**config.mk**
```make
export PLATFORM = asap7
export DESIGN_NAME = cache_dados_dm
export DESIGN_NICKNAME = d
export VERILOG_FILES = /design/src/rtl/cache_dados_pkg.sv /design/src/rtl/cache_dados_dm_if.sv /design/src/rtl/cache_dados_ctrl.sv /design/src/rtl/cache_dados_dm.sv
export SDC_FILE = /design/constraint.sdc
export NUM_CORES = 2
export LEC_CHECK = 0
export BUFFER_PORTS_ARGS = -buffer_cell BUFx4_ASAP7_75t_R
export CORE_MARGIN = 3
export CORE_UTILIZATION = 35
export CORNER = TC
export DETAILED_ROUTE_END_ITERATION = 8
export PLACE_DENSITY_LB_ADDON = 0.12
export SYNTH_ARGS = -nofsm -noshare
export SYNTH_HDL_FRONTEND = slang
export SYNTH_HIERARCHICAL = 1
export SYNTH_MINIMUM_KEEP_SIZE = 0
export SYNTH_SLANG_ARGS = --single-unit
```
**constraint.sdc**
```tcl
# times in ps, capacitances in fF
create_clock -name clock -period 740 [get_ports clock]
set_input_delay 148 -clock clock [delete_from_list [all_inputs] [get_ports clock]]
set_output_delay 148 -clock clock [all_outputs]
set_load 5 [all_outputs]
```
**src/rtl/cache_dados_pkg.sv**
```systemverilog
// Shared types and geometry helpers for the direct-mapped data cache (cache_dados_dm).
package cache_dados_pkg;

    typedef enum logic [1:0] {
        OCIOSO    = 2'd0,
        RECARGA   = 2'd1,
        ESCRITA   = 2'd2,
        CONCLUIDO = 2'd3
    } estado_t;

    localparam int LINHAS_PADRAO   = 16;
    localparam int PALAVRAS_PADRAO = 4;

    function automatic int larg_palavra(input int palavras);
        return $clog2(palavras);
    endfunction

    function automatic int larg_off(input int palavras);
        return $clog2(palavras * 4);
    endfunction

    function automatic int larg_indice(input int linhas);
        return $clog2(linhas);
    endfunction

    function automatic int larg_tag(input int linhas, input int palavras);
        return 32 - larg_off(palavras) - larg_indice(linhas);
    endfunction

endpackage

```
**src/rtl/cache_dados_dm_if.sv**
```systemverilog
// Memory-side request/acknowledge bundle between the cache controller and the backing memory.
interface cache_dados_dm_if;
    logic        mem_req;
    logic        mem_we;
    logic [31:0] mem_addr;
    logic [31:0] mem_wdata;
    logic        mem_ack;
    logic [31:0] mem_rdata;

    modport master (output mem_req, mem_we, mem_addr, mem_wdata, input mem_ack, mem_rdata);
    modport slave  (input mem_req, mem_we, mem_addr, mem_wdata, output mem_ack, mem_rdata);
endinterface

```
**src/rtl/cache_dados_ctrl.sv**
```systemverilog
// Cache FSM, memory-side handshake and refill beat counter.
// Read hit/miss counters are built only when CACHE_DADOS_STATS_EN is defined.
module cache_dados_ctrl
    import cache_dados_pkg::*;
#(
    parameter  int PALAVRAS = PALAVRAS_PADRAO,
    localparam int WSEL_W   = larg_palavra(PALAVRAS),
    localparam int OFF_W    = larg_off(PALAVRAS)
) (
    input  logic              clk_i,
    input  logic              rst_i,
    input  logic              rd_i,
    input  logic              wr_i,
    input  logic              hit_i,
    input  logic [31:2]       pal_addr_i,
    input  logic [31:0]       wdata_i,
    cache_dados_dm_if.master  mem,
    output logic              stall_o,
    output logic              fill_we_o,
    output logic [WSEL_W-1:0] fill_word_o,
    output logic              fill_last_o,
    output logic              store_we_o
`ifdef CACHE_DADOS_STATS_EN
    ,
    output logic [31:0]       acertos_o,
    output logic [31:0]       falhas_o
`endif
);

    localparam logic [WSEL_W-1:0] ULTIMO = WSEL_W'(PALAVRAS - 1);

    estado_t           estado_q;
    logic [WSEL_W-1:0] beat_q;
    logic              req_q;
    logic              we_q;
    logic [31:0]       addr_q;
    logic [31:0]       wdata_q;

    // Address/data registers carry no reset: they are only observed while req_q is high.
    always_ff @(posedge clk_i) begin
        if (rst_i) begin
            estado_q <= OCIOSO;
            beat_q   <= '0;
            req_q    <= 1'b0;
            we_q     <= 1'b0;
        end else begin
            case (estado_q)
                OCIOSO: begin
                    if (wr_i) begin
                        estado_q <= ESCRITA;
                        req_q    <= 1'b1;
                        we_q     <= 1'b1;
                        addr_q   <= {pal_addr_i, 2'b00};
                        wdata_q  <= wdata_i;
                    end else if (rd_i && !hit_i) begin
                        estado_q <= RECARGA;
                        req_q    <= 1'b1;
                        we_q     <= 1'b0;
                        beat_q   <= '0;
                        addr_q   <= {pal_addr_i[31:OFF_W], {(OFF_W-2){1'b0}}, 2'b00};
                    end
                end
                RECARGA: begin
                    if (mem.mem_ack) begin
                        if (beat_q == ULTIMO) begin
                            estado_q <= OCIOSO;
                            req_q    <= 1'b0;
                            beat_q   <= '0;
                        end else begin
                            beat_q <= beat_q + 1'b1;
                            addr_q <= addr_q + 32'd4;
                        end
                    end
                end
                ESCRITA: begin
                    if (mem.mem_ack) begin
                        estado_q <= CONCLUIDO;
                        req_q    <= 1'b0;
                        we_q     <= 1'b0;
                    end
                end
                default: estado_q <= OCIOSO;
            endcase
        end
    end

    assign mem.mem_req   = req_q;
    assign mem.mem_we    = we_q;
    assign mem.mem_addr  = addr_q;
    assign mem.mem_wdata = wdata_q;

    // CONCLUIDO lets the held store retire without re-triggering another write.
    assign stall_o = (estado_q == RECARGA) || (estado_q == ESCRITA) ||
                     ((estado_q == OCIOSO) && (wr_i || (rd_i && !hit_i)));

    assign fill_we_o   = (estado_q == RECARGA) && mem.mem_ack;
    assign fill_word_o = beat_q;
    assign fill_last_o = fill_we_o && (beat_q == ULTIMO);
    assign store_we_o  = (estado_q == OCIOSO) && wr_i && hit_i;

`ifdef CACHE_DADOS_STATS_EN
    logic        pos_recarga_q;
    logic [31:0] acertos_q;
    logic [31:0] falhas_q;
    logic        leitura;

    assign leitura = (estado_q == OCIOSO) && rd_i && !wr_i;

    // A load that finishes its own refill is counted once, as a miss.
    always_ff @(posedge clk_i) begin
        if (rst_i) begin
            pos_recarga_q <= 1'b0;
            acertos_q     <= '0;
            falhas_q      <= '0;
        end else begin
            pos_recarga_q <= fill_last_o;
            if (leitura && hit_i && !pos_recarga_q) acertos_q <= acertos_q + 32'd1;
            if (leitura && !hit_i)                  falhas_q  <= falhas_q + 32'd1;
        end
    end

    assign acertos_o = acertos_q;
    assign falhas_o  = falhas_q;
`endif

endmodule

```
**src/rtl/cache_dados_dm.sv**
```systemverilog
// Direct-mapped, write-through / no-write-allocate data cache with a single-beat memory port.
// Defining CACHE_DADOS_STATS_EN adds the cont_acertos/cont_falhas counter outputs.
module cache_dados_dm
    import cache_dados_pkg::*;
#(
    parameter int LINHAS   = LINHAS_PADRAO,
    parameter int PALAVRAS = PALAVRAS_PADRAO
) (
    input  logic        clock,
    input  logic        reset,
    input  logic        MemRead,
    input  logic        MemWrite,
    input  logic [31:0] endereco,
    input  logic [31:0] dado_escrita,
    output logic [31:0] dado_lido,
    output logic        stall_cache_dados,
    output logic        mem_req,
    output logic        mem_we,
    output logic [31:0] mem_addr,
    output logic [31:0] mem_wdata,
    input  logic        mem_ack,
    input  logic [31:0] mem_rdata
`ifdef CACHE_DADOS_STATS_EN
    ,
    output logic [31:0] cont_acertos,
    output logic [31:0] cont_falhas
`endif
);

    localparam int WSEL_W = larg_palavra(PALAVRAS);
    localparam int OFF_W  = larg_off(PALAVRAS);
    localparam int IDX_W  = larg_indice(LINHAS);
    localparam int TAG_W  = larg_tag(LINHAS, PALAVRAS);

    cache_dados_dm_if mif ();

    assign mem_req       = mif.mem_req;
    assign mem_we        = mif.mem_we;
    assign mem_addr      = mif.mem_addr;
    assign mem_wdata     = mif.mem_wdata;
    assign mif.mem_ack   = mem_ack;
    assign mif.mem_rdata = mem_rdata;

    logic [WSEL_W-1:0] wsel;
    logic [IDX_W-1:0]  idx;
    logic [TAG_W-1:0]  tag;
    logic              unused_bits;

    assign wsel        = endereco[OFF_W-1:2];
    assign idx         = endereco[OFF_W+IDX_W-1:OFF_W];
    assign tag         = endereco[31:OFF_W+IDX_W];
    assign unused_bits = ^endereco[1:0];

    logic [LINHAS-1:0] valid_q;
    logic [TAG_W-1:0]  tag_q   [LINHAS];
    logic [31:0]       dados_q [LINHAS][PALAVRAS];
    logic              hit;

    assign hit       = valid_q[idx] && (tag_q[idx] == tag);
    assign dado_lido = dados_q[idx][wsel];

    logic              fill_we;
    logic              fill_last;
    logic              store_we;
    logic [WSEL_W-1:0] fill_word;
    logic [IDX_W-1:0]  fill_idx;
    logic [TAG_W-1:0]  fill_tag;

    // Refill targets the line named by the outstanding memory address, not the live pipeline address.
    assign fill_idx = mif.mem_addr[OFF_W+IDX_W-1:OFF_W];
    assign fill_tag = mif.mem_addr[31:OFF_W+IDX_W];

    cache_dados_ctrl #(.PALAVRAS(PALAVRAS)) u_ctrl (
        .clk_i       (clock),
        .rst_i       (reset),
        .rd_i        (MemRead),
        .wr_i        (MemWrite),
        .hit_i       (hit),
        .pal_addr_i  (endereco[31:2]),
        .wdata_i     (dado_escrita),
        .mem         (mif),
        .stall_o     (stall_cache_dados),
        .fill_we_o   (fill_we),
        .fill_word_o (fill_word),
        .fill_last_o (fill_last),
        .store_we_o  (store_we)
`ifdef CACHE_DADOS_STATS_EN
        ,
        .acertos_o   (cont_acertos),
        .falhas_o    (cont_falhas)
`endif
    );

    // A line being refilled is invalid until its last word lands, so an abort leaves it unusable.
    always_ff @(posedge clock) begin
        if (reset) begin
            valid_q <= '0;
        end else if (fill_we) begin
            valid_q[fill_idx] <= fill_last;
        end
    end

    always_ff @(posedge clock) begin
        if (fill_we) begin
            dados_q[fill_idx][fill_word] <= mem_rdata;
        end
        if (fill_last) begin
            tag_q[fill_idx] <= fill_tag;
        end
        if (store_we) begin
            dados_q[idx][wsel] <= dado_escrita;
        end
    end

endmodule

```
==> reports/qor.csv <==
stage,metric,value,unit
outcome,run status,"complete, but fails checks",
outcome,failing checks,"max-slew violations, negative setup slack",
placement,Post-DP Area,2120,sq um
logic_synthesis,syn_area_per_cell,0.123,sq um
pwr,cell internal pwr,8.98,mW
placement,Routability Congestion,0.621,
worst_setup_path,top cell family by delay on the critical path,compound AO/OA/AOI/OAI gates,
clock_tree,CTS tree,done,
timing,Setup Viol. Count Final,17,
logic_synthesis,post-synthesis adder-cell area fraction,0,%
logic_synthesis,post-synthesis xor/xnor area fraction,0.129,%
global_route,first-pass GRT wire length,103000,um
logic_synthesis,Synth warnings,33,
worst_setup_path,Critical Path AT,609,ps
worst_setup_path,Critical Path Max Stage Delay,61,ps
clock_tree,Root Buffer,BUFx16f,
worst_setup_path,crit path launch,endereco[5],
logic_synthesis,top-area cell type share of the netlist area,34.6,%
timing,Clock Skews,18.4,ps
worst_setup_path,FF-to-FF Start,tag_q[7][18],
timing,fin. max-slew vios,5,
logic_synthesis,largest family of logic cells by synthesized area,compound AO/OA/AOI/OAI gates,
logic_synthesis,post-synth cell types,42,
worst_hold_path,Hold Crit Class,input port to flop,
cells_and_area,Final Instance Area,2220,sq um
routing,Vias,173000,
pwr,Comb power frac,23.1,%
routing,via/cell ratio,9.86,
cells_and_area,antenna cells,0,
routing,drt total wl,77500,um
flow_run,max cap viols,0,
cells_and_area,share of layout cells above drive strength 1,31.8,%
routing,M4 WL,10600,um
timing,worst setup margin,-16.7,ps
routing,Initial DRC Count,7339,
global_route,Overall Global Routing Usage,12.3,%
clock_tree,clock sinks,2516,
routing,DRC viols,0,
clock_tree,worst-case clock buffer depth,4,
worst_setup_path,"critical path fanouts, max",51,
cells_and_area,P&R area growth vs syn,4.96,%
floorplanning,Core Rows,287,
logic_synthesis,"Seq/Total Area, Yosys",34.6,%
pwr,sw power,3.33,mW
floorplanning,core outline area,6030,sq um
pwr,sequential power share,43.2,%
worst_setup_path,crit-path cells,BUFx12 -> BUFx12f -> BUFx3 -> BUFx10 -> OA211x2 -> OR3x1 -> AND3x1 -> AO21x1 -> AO21x2 -> AO21x1 -> BUFx4,
clock_tree,worst skew pair latency,142,ps
timing,fin crit period,757,ps
floorplanning,initial core utilization,35.2,%
timing,max frequency,1.32,GHz
clock_tree,Num CTS Buffers,159,
timing,RSZ-0062 raised after global routing,true,
pwr,VDD IR max,3.03,mV
timing,worst hold margin,44.0,ps
logic_synthesis,post-synthesis register bit count,2516,
worst_setup_path,Worst setup EP type,primary output,
floorplanning,Die Height,83.8,um
cells_and_area,fin nets,16500,
routing,remaining antenna violation count,0,
floorplanning,die area,7020,sq um
pwr,Total Power,12.3,mW
worst_setup_path,worst path bufs/invs,5,
global_route,vias in the first global route,138000,
timing,final hold vios,0,
floorplanning,Boundary Pins,200,
cells_and_area,"Cell Count, Final, Fillers Out",17500,
worst_hold_path,HP Start,endereco[17],
global_route,total gr overflow,0,
worst_setup_path,slowest CP cell,OA211x2,
cells_and_area,final core occ,36.9,%
worst_setup_path,CP dominant cell by count,AO21x1,
pwr,P_leak,2170,nW
timing,Rel. slew slack,-5.38,%
logic_synthesis,post-synthesis async set-or-reset flop share,0,%
logic_synthesis,"Cell Area, Synth",2120,sq um
clock_tree,"Clk pin slew, worst setup/hold paths",16,ps
routing,DR WL/cell,4.42,um
worst_setup_path,WS Path Type,input port to primary output,
pwr,switch share,27.1,%
timing,Final period util,102,%
routing,M2 wire length,29400,um
placement,Port Buffers,195,
logic_synthesis,Area contributors post-synth,"DFFHQNx1 (35%), AO221x1 (13%), OA21x2 (10%), NOR2x1 (9.7%), BUFx2 (7.5%)",
worst_setup_path,Critical Path Start Type,input port,
logic_synthesis,simple-gate share of the synthesized area,20.3,%
placement,Post-Place Worst Slack,-52.5,ps
logic_synthesis,complex-gate fraction of the synthesized area,34.5,%
pwr,power per cell area,5540,nW/um^2
global_route,pin count of the biggest net entering global routing,67,
cells_and_area,fillers,29300,
logic_synthesis,Syn Inst Count,17200,
timing,setup tns final,-116,ps
routing,first-pass iteration count of the detailed router,7,
floorplanning,Die Wd,83.8,um
placement,Cells after DPL,17200,
logic_synthesis,"Top FF cell, synth",DFFHQNx1,
routing,M3 WL post-DR,35900,um
placement,dpl hpwl,50200,um
clock_tree,H-tree levels,4,
logic_synthesis,largest area contributor in the netlist,DFFHQNx1,
timing,Slew @ Worst Pin,337,ps
pwr,Clk pwr share,33.7,%
worst_setup_path,Critical Path RT,592,ps
[power groups by stage]
stage,logic (mW),registers (mW),clock network [mW]
detailed placement,2.79,5.45,0
floorplan,2.32,5.41,0
finish,2.85,5.32,4.15
global placement,2.79,5.46,0
CTS,2.81,5.33,4.16
global route,2.96,5.34,4.28
[tightest hold or removal path, delay by kind of cell]
kind,cells,cell delay (ps)
buf+inv,1,26
compound gates,2,22
[final cells by class]
cell class	instances	area [sq um]	area share [%]
clock buffers	248	82.6	3.71
tie cells	2	0.0875	0.00393
flip-flops and latches	2516	734	33.0
multi-input cells	11100	1170	52.4
well taps	1007	29.4	1.32
inverters	1346	59.3	2.66
clock inverters	40	5.26	0.237
repair buffers	1244	148	6.67
[Yosys cell counts, types with 27 or more instances]
cell	number
AND2x2	100
OR2x2	69
NAND2x1	1397
OR3x1	584
OAI21x1	92
NOR2x1	2357
OR4x1	28
INVx1	1343
BUFx2	2177
DFFHQNx1	2516
AO21x1	649
AOI21x1	27
AO221x1	1927
OA21x2	2153
OA211x2	1274
AND3x1	344
[repair_timing]
action | in CTS | in global routing
setup endpoints to repair | 33 | 33
cloned | 0 | 14
hold buffers | 1 | 0
endpoints found under the hold margin | 2 | 0
setup buffers | 3 | 56
pin swaps | 4 | 37
gates resized for setup | 74 | 148
[state kept, by name (all words and copies together) (netlist names)]
register              count
dados_q                2048
u_ctrl/mem.mem_we         1
tag_q                   384
u_ctrl/mem.mem_addr      30
u_ctrl/fill_word_o        2
u_ctrl/mem.mem_wdata     32
u_ctrl/mem.mem_req        1
u_ctrl/estado_q           2
valid_q                  16
[cells in the final DEF (no fill, tap or decap), types with 50 or more instances in the layout]
cell type,count
DFFHQNx1,2516
NOR2x1,2357
OA21x2,2153
AO221x1,1927
NAND2x1,1396
INVx1,1340
OA211x2,1274
AO21x1,617
OR3x1,581
BUFx3,562
BUFx6f,392
AND3x1,316
BUFx4,182
BUFx24,157
AND2x2,98
OAI21x1,92
OR2x2,69
BUFx10,54
BUFx4f,50
[worst paths after layout]
path,depth (start not counted),end,slack (ps)
max,11,dado_lido[16],-17
min,3,u_ctrl/mem.mem_addr[17],44
max reg2reg,16,dados_q[9][119],80
min reg2reg,1,u_ctrl/mem.mem_addr[30],57
[per-layer routing]
layer / vias up / global-route usage, % / share of wire [%]
M2: 98800 / 29.6 / 38
M1: 59000 / - / -
M4: 835 / 4.26 / 14
M7: - / 0.0148 / 0.021
M6: 7 / 0.224 / 0.22
M3: 13900 / 24.2 / 46
M5: 45 / 1.48 / 1.9
[cell families after synthesis]
kind of cell              after synthesis
AOI/OAI and AO/OA                    6196
buffers and inverters                3557
other                                   1
and+or+nand+nor                      4901
DFF                                  2516
xor gates and xnor gates               17
(Power assumes the default switching activity.)
